## src/rtl/regfile_wb_arbiter.sv

```systemverilog
// regfile_wb_arbiter: round-robin arbiter sharing the register-bank write port between ALU and load writeback.
module regfile_wb_arbiter #(
  parameter int DATA_W           = 32,
  parameter int ADDR_W           = 5,
  parameter bit ZERO_REG_PROTECT = 1'b1
) (
  input  logic              clk,
  input  logic              rst,
  input  logic              stall,
  input  logic              a_valid,
  output logic              a_ready,
  input  logic [ADDR_W-1:0] a_addr,
  input  logic [DATA_W-1:0] a_data,
  input  logic              m_valid,
  output logic              m_ready,
  input  logic [ADDR_W-1:0] m_addr,
  input  logic [DATA_W-1:0] m_data,
  output logic              reg_en,
  output logic [ADDR_W-1:0] write_register,
  output logic [DATA_W-1:0] write_data,
  input  logic [ADDR_W-1:0] rr1,
  input  logic [ADDR_W-1:0] rr2,
  output logic              byp1,
  output logic              byp2
);
  // ptr_q: 0 favours A, 1 favours M under contention
  logic              ptr_q, ptr_d;
  logic              reg_en_q, reg_en_d;
  logic [ADDR_W-1:0] wr_q, wr_d;
  logic [DATA_W-1:0] wd_q, wd_d;
  logic              gnt_a, gnt_m, xfer;
  logic [ADDR_W-1:0] sel_addr;
  logic [DATA_W-1:0] sel_data;

  always_comb begin
    gnt_a    = !rst && !stall && a_valid && (!m_valid || !ptr_q);
    gnt_m    = !rst && !stall && m_valid && (!a_valid || ptr_q);
    xfer     = gnt_a || gnt_m;
    sel_addr = gnt_a ? a_addr : m_addr;
    sel_data = gnt_a ? a_data : m_data;
    ptr_d    = (a_valid && m_valid && xfer) ? gnt_a : ptr_q;
    reg_en_d = xfer && !(ZERO_REG_PROTECT && sel_addr == '0);
    wr_d     = xfer ? sel_addr : wr_q;
    wd_d     = xfer ? sel_data : wd_q;
  end

  always_ff @(posedge clk or posedge rst) begin
    if (rst) begin
      ptr_q    <= 1'b0;
      reg_en_q <= 1'b0;
      wr_q     <= '0;
      wd_q     <= '0;
    end else begin
      ptr_q    <= ptr_d;
      reg_en_q <= reg_en_d;
      wr_q     <= wr_d;
      wd_q     <= wd_d;
    end
  end

  assign a_ready        = gnt_a;
  assign m_ready        = gnt_m;
  assign reg_en         = reg_en_q;
  assign write_register = wr_q;
  assign write_data     = wd_q;
  assign byp1 = reg_en_q && (rr1 == wr_q) && !(ZERO_REG_PROTECT && rr1 == '0);
  assign byp2 = reg_en_q && (rr2 == wr_q) && !(ZERO_REG_PROTECT && rr2 == '0);
endmodule

```

## config.mk

```make
export PLATFORM = ihp-sg13g2
export DESIGN_NAME = regfile_wb_arbiter
export DESIGN_NICKNAME = d
export VERILOG_FILES = /design/src/rtl/regfile_wb_arbiter.sv
export SDC_FILE = /design/constraint.sdc
export NUM_CORES = 1
export LEC_CHECK = 0
export ABC_AREA = 1
export BUFFER_PORTS_ARGS = -buffer_cell sg13g2_buf_2
export CELL_PAD_IN_SITES_DETAIL_PLACEMENT = 0
export CELL_PAD_IN_SITES_GLOBAL_PLACEMENT = 1
export CORE_MARGIN = 35
export CORE_UTILIZATION = 36
export CTS_CLUSTER_DIAMETER = 30
export DETAILED_ROUTE_END_ITERATION = 16
export GPL_ROUTABILITY_DRIVEN = 0
export PLACE_DENSITY_LB_ADDON = 0.1
export SETUP_SLACK_MARGIN = 0.4
export SYNTH_ARGS = -nofsm -noshare
export SYNTH_HDL_FRONTEND = slang
export SYNTH_SLANG_ARGS = --single-unit
export TNS_END_PERCENT = 30
```

## constraint.sdc

```tcl
create_clock -name clk -period 1.8 [get_ports clk]
set_input_delay 0.18 -clock clk [delete_from_list [all_inputs] [get_ports clk]]
set_output_delay 0.18 -clock clk [all_outputs]
set_load 0.01 [all_outputs]
```

Word-level counts from Yosys, hierarchy flattened:

Cells that the tools add are included.

* register bits: 39
* input bits: 89
* output and inout bits: 42
* logic and storage cells: 34

* equality and inequality tests: 2
* muxes and demuxes: 2
* reduce and logical (&&, ||, !) cells: 26

Operators with widths (count)
* $mux W32: 1
* $logic_not A5 Y1: 3
* $logic_and A1 B1 Y1: 12
* $eq A5 B5 Y1: 2
* $logic_not A1 Y1: 8
* $mux W5: 1
* $logic_or A1 B1 Y1: 3

Longest topological paths before layout:

Gate-level depths: netlist (run 1).

* depth after elaboration: 8
* gate-level depth with buffers: 9
* depth with buffers taken out: 9

Least setup slack after synthesis (run 1):

No wires, ideal clock.

* path type: in2reg
* start point: input port m_valid
* end point: register reg_en_q, in the netlist reg_en
* library setup time: 0.122 ns
* data arrival time: 0.759 ns
* required time: 1.678 ns
* slack: 0.919 ns
* stages on the path: 9
* buffers on the path: 1
* cell sequence: nand2_1 nand3_1 buf_4 nand2_2 nand2_1 nor2_1 nand2_1 nand2_1 nand2_1

* longest elaborated chain between the ends: 7
* elaborated cells on any way between the ends: 10
* those cells by class: 1 x mux; 9 x reduce/logical

Ends and longest elaborated chain
* start: declaration: line 14 `input logic m_valid,`
* $logic_not A1 Y1: line 36 `gnt_a = !rst && !stall && a_valid && (!m_valid || !ptr_q);`
* $logic_or A1 B1 Y1: line 36
* $logic_and A1 B1 Y1: line 36
* $mux W5: line 39 `sel_addr = gnt_a ? a_addr : m_addr;`
* $logic_not A5 Y1: line 42 `reg_en_d = xfer && !(ZERO_REG_PROTECT && sel_addr == '0);`
* $logic_not A1 Y1: line 42
* $logic_and A1 B1 Y1 *: line 42
* named net reg_en_d: line 28 `logic reg_en_q, reg_en_d;`
* end signal: assignment: line 55 `reg_en_q <= reg_en_d;`
* end: declaration: line 28

Mark *: on every way through the listed nets, which the timed path passes. The rest lies on a longest branch.
A chain may end at the register's enable or synchronous reset.

Worst setup path after layout (run 1):

* start point: register ptr_q
* end point: output port a_ready

* longest elaborated chain between the ends: 3

Ends and longest elaborated chain
* start: declaration: line 27 `logic ptr_q, ptr_d;`
* start signal: assignment: line 54 `ptr_q <= ptr_d;`
* $logic_not A1 Y1: line 36
* $logic_or A1 B1 Y1: line 36
* $logic_and A1 B1 Y1: line 36
* end: declaration: line 11 `output logic a_ready,`

No other way between the ends.

==> results by group, run 1 <==
CTS
  • Worst skew pair latency: 0.22 ns
  • TritonCTS clock tree: done
  • CTS Sinks: 39
  • Root Buffer: buf_4
  • Hold_buf cts: 0
  • # H-tree levels: 3
  • Num CTS Buffers: 9
  • CTS clk-pin slew, worst paths: 0.04 ns
  • Clock tree buffer depth: 2

Synth
  • Area share of the largest cell type after synthesis: 51.38%
  • Distinct cells, synth: 20
  • Post-synth net total: 347
  • Register area share after synthesis: 51.38%
  • Area leader, netlist: dfrbpq_1
  • Syn Std Cell Area: 0.003720 mm^2
  • Yosys Warn Count: 1
  • Top post-synthesis cells by area: dfrbpq_1 (51%), a22oi_1 (10%), nand2_1 (9.4%), a21oi_1 (9.3%), inv_1 (7.3%)
  • #FFs+latches synth: 39
  • Avg Cell Area, Syn: 14.42 um^2
  • Post-Syn Instances: 258

Worst hold path
  • HP Start: m_data[4]
  • HP Class: primary input to flip-flop

Pwr
  • Peak supply drop: 5.549 mV
  • Pwr/cell area: 425.7 mW/mm^2
  • Leak: 323.1 nW

Critical path
  • Crit path capture type: output pin
  • Worst EP arrival: 1.13 ns
  • Kind of critical path: flip-flop to output pin
  • Critical Path RT: 1.62 ns
  • CP dominant cell by count: buf_2
  • Cell Chain, Critical Path: nand2_1, nand3_1, inv_2, buf_2, buf_2, buf_2
  • Crit-path max cell delay: 0.18 ns
  • Critical path origin: ptr_q
  • Worst reg2reg startpoint: ptr_q
  • Startpoint Class: flip-flop
  • CP max stage cell: dfrbpq_1
  • CP max FO: 8

Route
  • WL/cell: 30.11 um
  • Total number of vias: 2,184
  • Drt via density: 5.288
  • ANT nets after route: 0
  • Initial DRC Count: 92
  • Pre-antenna DRT Iters: 4
  • Total Wirelength: 12,440 um
  • DRC viols: 0

Floorplan
  • Die X: 171.6 um
  • Chip height: 171.6 um
  • Tap Cells: 0
  • Starting Density: 37.37%
  • Die Footprint: 0.02946 mm^2
  • Standard-cell rows: 26
  • Core ar.: 0.009954 mm^2
  • # IOs: 131

Global route
  • All-Layer GR Usage: 5.571%
  • Initial antenna violation count: 0
  • Largest net degree at the start of global routing: 9
  • Total gr overflow: 0
  • Vias in the first global route: 2,300
  • First-pass GRT wire length: 17,080 um

STA
  • Pins Over Slew Limit: 0
  • Max-slew headroom: 84.53%
  • Fin Setup TNS: 0 ns
  • F_max: 0.7636 GHz
  • Final setup fails: 0
  • Fin worst setup slack: 0.4904 ns
  • Hold slack: 0.1290 ns
  • Slew @ Worst Pin: 0.3879 ns
  • Clk_skew: 0.003870 ns
  • Max-fanout violation count: 0
  • Post-route minimum period: 1.310 ns
  • Final Hold Viols: 0
  • Final Cycle Share: 72.76%
  • RSZ-0062 raised after global routing: true

Placed design
  • Dpl cells: 402
  • Post-DP Area: 0.004984 mm^2
  • Port Buf Inserts: 130
  • Pre-CTS setup slack: 0.3492 ns
  • HPWL after detailed placement: 10,780 um

Cells and area
  • Finished Cell Area: 0.005133 mm^2
  • Nets: 503
  • Fillers: 629
  • Layout area overhead: 38.00%
  • Fraction of layout cells with a size suffix above 1: 36.56%
  • Finished Layout Cells: 413
  • Ant diodes: 0

Status
  • Status: finished, final reports clean

Job
  • Max-Cap Viols: 0
[repair_timing]
item / CTS / global route
setup buffers: 1 / 0
pin swaps: 1 / 0
resized for setup: 1 / 2
setup endpoints to repair: 1 / 9
[area by class of cell]
class                           instances  area [um^2]  share of cell area, %
Multi-Input combinational cell        154         1408                  27.43
Sequential cell                        39         1911                  37.22
Inverter                               51        279.4                  5.444
Clock buffer                            9        130.6                  2.545
Timing Repair Buffer                  159         1399                  27.25
Clock inverter                          1        5.443                 0.1060
[power breakdown]
group / internal (mW) / switching, mW
clock: 0.185 / 0.194
combinational: 0.204 / 0.230
sequential: 1.32 / 0.0504
[synth_stat cells]
| master | number |
|---|---|
| and2_1 | 1 |
| nor4_1 | 1 |
| nand3_1 | 5 |
| nor2_1 | 3 |
| inv_2 | 1 |
| o21ai_1 | 9 |
| xnor2_1 | 3 |
| nor3_1 | 1 |
| a21oi_1 | 38 |
| nor2_2 | 1 |
| a22oi_1 | 35 |
| inv_1 | 50 |
| xor2_1 | 1 |
| buf_2 | 7 |
| nand2_2 | 5 |
| buf_4 | 1 |
| dfrbpq_1 | 39 |
| nand4_1 | 3 |
| buf_1 | 6 |
| nand2_1 | 48 |
[metrics by stage]
stage                     utilization [%]  power (mW)
final                               51.57       2.185
after global routing                51.57       2.288
after CTS                           51.53       2.211
after detailed placement            50.07       1.827
after global placement              50.07       1.822
after floorplan                         -       1.579
[kinds of logic after synthesis]
kind of cell              Yosys count  share of synthesized area, %
xor gates and xnor gates            4                         1.562
and+or+nand+nor                    68                         14.59
buffers and inverters              65                         10.78
DFF                                39                         51.38
AOI/OAI and AO/OA                  82                         21.68
[critical path, delay by kind of cell (launching register included)]
kind | cells | cell delay, ns
buf+inv | 4 | 0.51
simple gates | 2 | 0.22
flops | 1 | 0.18
[cells in the final DEF, fill, tap and decap left out]
master	netlist	routed
inv_1	50	51
nor2_2	1	1
nor2_1	3	3
nor3_1	1	1
a21oi_1	38	38
and2_1	1	1
o21ai_1	9	9
a22oi_1	35	35
xor2_1	1	1
buf_4	1	9
xnor2_1	3	3
nand2_2	5	5
buf_1	6	24
dfrbpq_1	39	39
nand2_1	48	48
nand3_1	5	5
inv_2	1	1
buf_2	7	135
nand4_1	3	3
nor4_1	1	1
[routing by layer]
| layer | vias up | track usage, % | wire, um |
|---|---|---|---|
| Metal5 | - | 0 | 0 |
| Metal3 | 29 | 9.314 | 5809 |
| Metal2 | 956 | 13.38 | 6460 |
| Metal1 | 1199 | - | - |
| Metal4 | 0 | 0 | 168 |
[path summary, 6_finish.rpt]
path	endpoint	slack, ns	cells after the start
worst max-delay path	a_ready	0.49	6
worst min-delay path	write_data[4]	0.13	3
worst max register to register	write_data[3]	0.54	8
worst min register to register	write_data[18]	0.30	2
max in group asynchronous	reg_en	1.07	4
min in group asynchronous	write_data[15]	0.34	2
[flip-flops by register name (all words and copies together) (netlist names)]
name            flops
write_data         32
write_register      5
reg_en              1
ptr_q               1
Power figures use the tool's default switching activity.
==> run 2, diff against run 1 <==
--- a/config.mk
+++ b/config.mk
@@ -10,7 +10,7 @@
 export CELL_PAD_IN_SITES_DETAIL_PLACEMENT = 0
 export CELL_PAD_IN_SITES_GLOBAL_PLACEMENT = 1
 export CORE_MARGIN = 35
-export CORE_UTILIZATION = 36
+export CORE_UTILIZATION = 30
 export CTS_CLUSTER_DIAMETER = 30
 export DETAILED_ROUTE_END_ITERATION = 16
 export GPL_ROUTABILITY_DRIVEN = 0
==> constraint.sdc (replaced) <==
create_clock -name clk -period 1.09 [get_ports clk]
set_input_delay 0.109 -clock clk [delete_from_list [all_inputs] [get_ports clk]]
set_output_delay 0.109 -clock clk [all_outputs]
set_load 0.01 [all_outputs]
==> results by group, run 2 (same netlist as run 1, synthesis figures left out) <==
Status
  • Status: finished, final reports clean

CTS
  • Root Buffer: buf_4
  • CTS Sinks: 39 (unchanged)
  • # H-tree levels: 3 (unchanged)
  • Num CTS Buffers: 9 (unchanged)
  • TritonCTS clock tree: done
  • Clock tree buffer depth: 2 (unchanged)
  • CTS clk-pin slew, worst paths: 0.04 ns (about the same)
  • Worst skew pair latency: 0.23 ns (about the same)

Route
  • DRC viols: 0 (unchanged)
  • ANT nets after route: 0 (unchanged)
  • WL/cell: 30.90 um (+2.6%)
  • Metal3 WL: 6739 um (+16%)
  • Drt via density: 5.225 (-1.2%)
  • Initial DRC Count: 67 (-27%)
  • Total number of vias: 2,341 (+7.2%)
  • DRT Metal2 WL: 6972 um (+7.9%)
  • Metal4 wire length: 130 um (-23%)
  • Total Wirelength: 13,840 um (+11%)
  • Pre-antenna DRT Iters: 4 (unchanged)

Pwr
  • Reg power frac: 58.3% (-4.5 points)
  • Int Power: 3.049 mW (+78%)
  • Tot Pwr: 3.935 mW (+80%)
  • Peak supply drop: 7.222 mV (+30%)
  • Switch Pwr: 885.2 uW (+87%)
  • Pwr/cell area: 616.3 mW/mm^2 (+45%)
  • Share of total power in combinational logic: 25.9% (+6.0 points)
  • Leak: 387.0 nW (+20%)
  • Clock network power share: 15.8% (-1.6 points)
  • Switching Fraction: 22.50% (+0.78 points)

STA
  • Fin worst setup slack: 0.05062 ns (-0.4398 ns)
  • F_max: 0.9621 GHz
  • Final Cycle Share: 95.36%
  • Max-fanout violation count: 0 (unchanged)
  • Post-route minimum period: 1.039 ns
  • RSZ-0062 raised after global routing: true
  • Slew @ Worst Pin: 0.2156 ns (-0.1723 ns)
  • Pins Over Slew Limit: 0 (unchanged)
  • Hold slack: 0.04250 ns (-0.08649 ns)
  • Clk_skew: 0.003623 ns (-0.0002469 ns)
  • Final Hold Viols: 0 (unchanged)
  • Max-slew headroom: 91.40% (+6.9 points)
  • Final setup fails: 0 (unchanged)

Placed design
  • Pre-CTS setup slack: -0.01202 ns (-0.3612 ns)
  • Post-DP Area: 0.005066 mm^2 (+1.6%)
  • Dpl cells: 409 (+1.7%)
  • Port Buf Inserts: 130 (unchanged)
  • HPWL after detailed placement: 11,100 um (+2.9%)

Critical path
  • CP max stage cell: dfrbpq_2
  • Worst EP arrival: 0.93 ns (-0.20 ns)
  • CP max FO: 4 (-4)
  • Startpoint Class: flip-flop
  • CP top delay family: flip-flops
  • Crit-path max cell delay: 0.22 ns (+0.04 ns)
  • R2R depth: 9 (+1)
  • Cell Chain, Critical Path: xnor2_1, and2_1, nand4_1, a21oi_1, buf_2
  • Worst path depth: 5 (-1)
  • Critical Path RT: 0.98 ns (-0.64 ns)
  • Worst Path Buf+Inv: 1 (-3)
  • Crit path capture type: output pin
  • Kind of critical path: flip-flop to output pin

Global route
  • Initial antenna violation count: 0 (unchanged)
  • First-pass GRT wire length: 18,680 um (+9.4%)
  • Total gr overflow: 0 (unchanged)
  • Vias in the first global route: 2,484 (+8.0%)
  • All-Layer GR Usage: 5.310% (-0.26 points)
  • Largest net degree at the start of global routing: 9 (unchanged)

Cells and area
  • Fraction of layout cells with a size suffix above 1: 54.24% (+18 points)
  • Commonest non-fill, non-tap cell in the layout: buf_2
  • Fillers: 703 (+12%)
  • Nets: 538 (+7.0%)
  • Register Area: 0.001925 mm^2 (+0.76%)
  • Ant diodes: 0 (unchanged)
  • Most frequent cells in the layout: buf_2 (132), inv_1 (44), buf_1 (36)
  • Max FFs per register: 32 (unchanged)
  • Finished Cell Area: 0.006385 mm^2 (+24%)
  • Finished Layout Cells: 448 (+8.5%)
  • Layout area overhead: 71.66%
  • Multi-input logic area: 0.001675 mm^2 (+19%)

Floorplan
  • Starting Density: 31.69% (-5.7 points)
  • Die X: 181.4 um (+5.7%)
  • Standard-cell rows: 28 (+7.7%)
  • Core ar.: 0.01174 mm^2 (+18%)
  • Chip height: 181.4 um (+5.7%)
  • Die Footprint: 0.03289 mm^2 (+12%)
  • # IOs: 131 (unchanged)
  • Tap Cells: 0 (unchanged)

Worst hold path
  • Hold Path Cell Cnt: 3 (unchanged)
  • HP Class: primary input to flip-flop

Job
  • Max-Cap Viols: 0 (unchanged)
## run 2: cell count changes in the layout (fill, tap and decap cells not counted), moves of 3 or more
cell and delta:
a21oi_2 +35, a21oi_1 -35, buf_2 -3, inv_4 +3, buf_1 +12, inv_1 -7, nand2_1 -16, buf_8 +12
dfrbpq_1 -8, buf_16 +13, dfrbpq_2 +8, inv_2 +4, nand2_2 +16
## run 2: what timing repair did
item | 4_1_cts | 5_1_grt
gates resized for setup | 48 | 83
hold buffers | 0 | 0
endpoints found under the setup margin | 42 | 47
endpoints found under the hold margin | 0 | 0
pin swaps | 14 | 68
setup buffers | 17 | 12
## run 2: metrics by stage
step           util (%)  setup TNS [ns]
6_report          54.41               0
5_1_grt           54.41        -0.05682
4_1_cts           48.01               0
3_5_place_dp      43.17        -0.01202
3_3_place_gp      43.17               0
2_1_floorplan         -               0
## run 2: power groups by stage
stage | clock network (mW) | registers (mW) | logic, mW
after floorplan | 0 | 2.32 | 0.287
after global placement | 0 | 2.29 | 0.748
after detailed placement | 0 | 2.28 | 0.756
after CTS | 0.641 | 2.28 | 0.858
after global routing | 0.706 | 2.31 | 1.12
final | 0.622 | 2.29 | 1.02
## run 2: worst paths after layout
check                             startpoint              to  slack (ns)
setup / recovery           write_register[2]            byp1        0.05
hold / removal                    m_data[30]  write_data[30]        0.04
setup reg to reg                       ptr_q  write_data[15]        0.08
hold reg to reg                write_data[5]   write_data[5]        0.30
max in group asynchronous                rst   write_data[9]        0.62
min in group asynchronous                rst  write_data[27]        0.18
## run 2: area by class of cell
class / count / share of cell area (%)
sequential: 39 / 30.15
inverter: 51 / 4.746
timing repair buffer: 194 / 36.74
multi-input combinational: 154 / 26.23
clock buffer: 9 / 2.046
clock inverter: 1 / 0.08525
## run 2: worst min-delay path, cell delays in order
cell and delay, ns:
buf_2 0.06, nand2_2 0.03, a22oi_1 0.04
## run 2: per-layer routing
layer	vias to the layer above	GRT usage, %	part of all wire [%]
Metal1	1269	-	-
Metal2	1033	11.83	50
Metal3	39	9.604	49
Metal4	0	0	0.94
Metal5	-	0	0
==> run 3, diff against run 2 <==
==> constraint.sdc (replaced) <==
create_clock -name clk -period 0.95 [get_ports clk]
set_input_delay 0.095 -clock clk [delete_from_list [all_inputs] [get_ports clk]]
set_output_delay 0.095 -clock clk [all_outputs]
set_load 0.01 [all_outputs]
==> results by group, run 3 (same netlist as run 1, synthesis figures left out) <==
Status
  • Status: complete, but fails checks
  • Failing checks: setup timing

Critical path
  • Critical Path RT: 1.05 ns (+0.07 ns)
  • Worst Path Buf+Inv: 6 (+5)
  • FF-to-FF End: write_data[3]
  • Worst reg2reg startpoint: ptr_q
  • Crit path capture type: flip-flop
  • CP max FO: 8 (+4)
  • Startpoint Class: flip-flop
  • Kind of critical path: flip-flop to flip-flop
  • R2R depth: 10 (+1)
  • Worst EP arrival: 1.16 ns (+0.23 ns)
  • Crit-path max cell delay: 0.20 ns (-0.02 ns)
  • Cell Chain, Critical Path: nand2_2, nand3_1, buf_1, buf_2, buf_8, buf_8, buf_16, buf_16, nand2_2, a22oi_1
  • CP top delay family: buffers and inverters
  • Setup slack, reg-to-reg: -0.11 ns (-0.19 ns)
  • CP max stage cell: dfrbpq_2

Route
  • Drt via density: 5.158 (-1.3%)
  • Pre-antenna DRT Iters: 4 (unchanged)
  • Metal3 WL: 6624 um (-1.7%)
  • Max Used Layer: Metal4
  • DRT Metal2 WL: 6986 um (+0.20%)
  • Total number of vias: 2,316 (-1.1%)
  • Metal4 wire length: 42 um (-68%)
  • ANT nets after route: 0 (unchanged)
  • Initial DRC Count: 74 (+10%)
  • WL/cell: 30.41 um (-1.6%)
  • Total Wirelength: 13,650 um (-1.4%)
  • DRC viols: 0 (unchanged)

CTS
  • Clock tree buffer depth: 2 (unchanged)
  • # H-tree levels: 3 (unchanged)
  • CTS Sinks: 39 (unchanged)
  • Num CTS Buffers: 9 (unchanged)
  • CTS clk-pin slew, worst paths: 0.04 ns (about the same)
  • Root Buffer: buf_4
  • Worst skew pair latency: 0.23 ns (about the same)
  • TritonCTS clock tree: done

Global route
  • First-pass GRT wire length: 18,800 um (+0.66%)
  • Largest net degree at the start of global routing: 9 (unchanged)
  • Initial antenna violation count: 0 (unchanged)
  • Vias in the first global route: 2,536 (+2.1%)
  • Total gr overflow: 0 (unchanged)
  • All-Layer GR Usage: 5.359% (+0.049 points)

Worst hold path
  • HP Start: m_data[31]
  • Hold Path Cell Cnt: 3 (unchanged)
  • HP Class: primary input to flip-flop
  • Hold Path End: write_data[31]

Placed design
  • HPWL after detailed placement: 11,050 um (-0.39%)
  • Dpl cells: 415 (+1.5%)
  • Port Buf Inserts: 130 (unchanged)
  • Pre-CTS setup slack: -0.1992 ns (-0.1872 ns)

STA
  • F_max: 0.9451 GHz
  • Fin worst setup slack: -0.1081 ns (-0.1587 ns)
  • Pins Over Slew Limit: 0 (unchanged)
  • Final Cycle Share: 111.4%
  • Final setup fails: 30 (+30)
  • RSZ-0062 raised after global routing: true
  • Max-fanout violation count: 0 (unchanged)
  • Slew @ Worst Pin: 0.1681 ns (-0.04751 ns)
  • Clk_skew: 0.006309 ns (+0.002685 ns)
  • Post-route minimum period: 1.058 ns
  • Final Hold Viols: 0 (unchanged)
  • Max-slew headroom: 93.30% (+1.9 points)

Floorplan
  • Chip height: 181.4 um (unchanged)
  • Core ar.: 0.01174 mm^2 (unchanged)
  • Tap Cells: 0 (unchanged)
  • # IOs: 131 (unchanged)
  • Die X: 181.4 um (unchanged)
  • Standard-cell rows: 28 (unchanged)
  • Die Footprint: 0.03289 mm^2 (unchanged)
  • Starting Density: 31.69% (unchanged)

Job
  • Max-Cap Viols: 0 (unchanged)

Pwr
  • Pwr/cell area: 708.6 mW/mm^2 (+15%)
  • Peak supply drop: 10.41 mV (+44%)
  • Leak: 378.7 nW (-2.2%)

Cells and area
  • Nets: 539 (+0.19%)
  • Finished Layout Cells: 449 (+0.22%)
  • Fin util: 55.60% (+1.2 points)
  • Max FFs per register: 32 (unchanged)
  • Commonest non-fill, non-tap cell in the layout: buf_2
  • Most frequent cells in the layout: buf_2 (130), inv_1 (46), nand2_2 (40)
  • Fraction of layout cells with a size suffix above 1: 55.01% (+0.77 points)
  • Fillers: 704 (+0.14%)
  • Layout area overhead: 75.41%
  • Ant diodes: 0 (unchanged)
run 3: routing by layer:
metal   global-route usage [%]  up-vias
Metal5                       0        -
Metal4                       0        0
Metal2                   11.85     1030
Metal3                   9.759       16
Metal1                       -     1270
run 3: through the flow:
stage	setup TNS [ns]	total power, mW	hold WS (ns)	area, um^2
2_1_floorplan	0	2.997	0.2031	3739
3_3_place_gp	-0.2478	3.526	0.2690	5264
3_5_place_dp	-1.769	3.538	0.2738	5278
4_1_cts	-1.054	4.515	0.01255	6115
5_1_grt	-3.911	4.864	-0.00009312	6525
6_report	-2.085	4.623	0.02651	6525
run 3: layout make-up:
cell class / count / area, um^2 / area share [%]
repair buffers: 195 / 2527 / 38.74
clock inverters: 1 / 5.443 / 0.08343
flip-flops and latches: 39 / 1932 / 29.62
multi-input cells: 154 / 1602 / 24.56
inverters: 51 / 326.6 / 5.006
clock buffers: 9 / 130.6 / 2.002
run 3: worst max-delay path by stage:
| stage | start | end | slack, ns | depth (start not counted) |
|---|---|---|---|---|
| 3_5_place_dp | m_valid | write_data[4] | -0.20 | 9 |
| 2_1_floorplan | ptr_q | reg_en | 0.11 | 9 |
| 5_1_grt | write_register[2] | byp2 | -0.19 | 5 |
| 6_report | ptr_q | write_data[3] | -0.11 | 10 |
| 4_1_cts | write_register[2] | byp2 | -0.10 | 5 |
| 3_3_place_gp | m_valid | write_data[22] | -0.03 | 8 |
run 3: worst register-to-register path, stage by stage (launching register included):
cell and delay, ns:
dfrbpq_2 0.20, nand2_2 0.04, nand3_1 0.14, buf_1 0.11
buf_2 0.08, buf_8 0.07, buf_8 0.07, buf_16 0.08
buf_16 0.08, nand2_2 0.03, a22oi_1 0.04
run 3: what timing repair did:
item | in CTS | in global routing
resized for setup | 86 | 34
hold buffers | 0 | 4
endpoints found under the setup margin | 80 | 81
pin swaps | 30 | 28
hold endpoints to repair | 0 | 4
setup buffers | 14 | 6
run 3: power by group:
part           internal, mW  switching, mW
clock network         0.350          0.378
logic                 0.715          0.528
registers              2.53          0.125
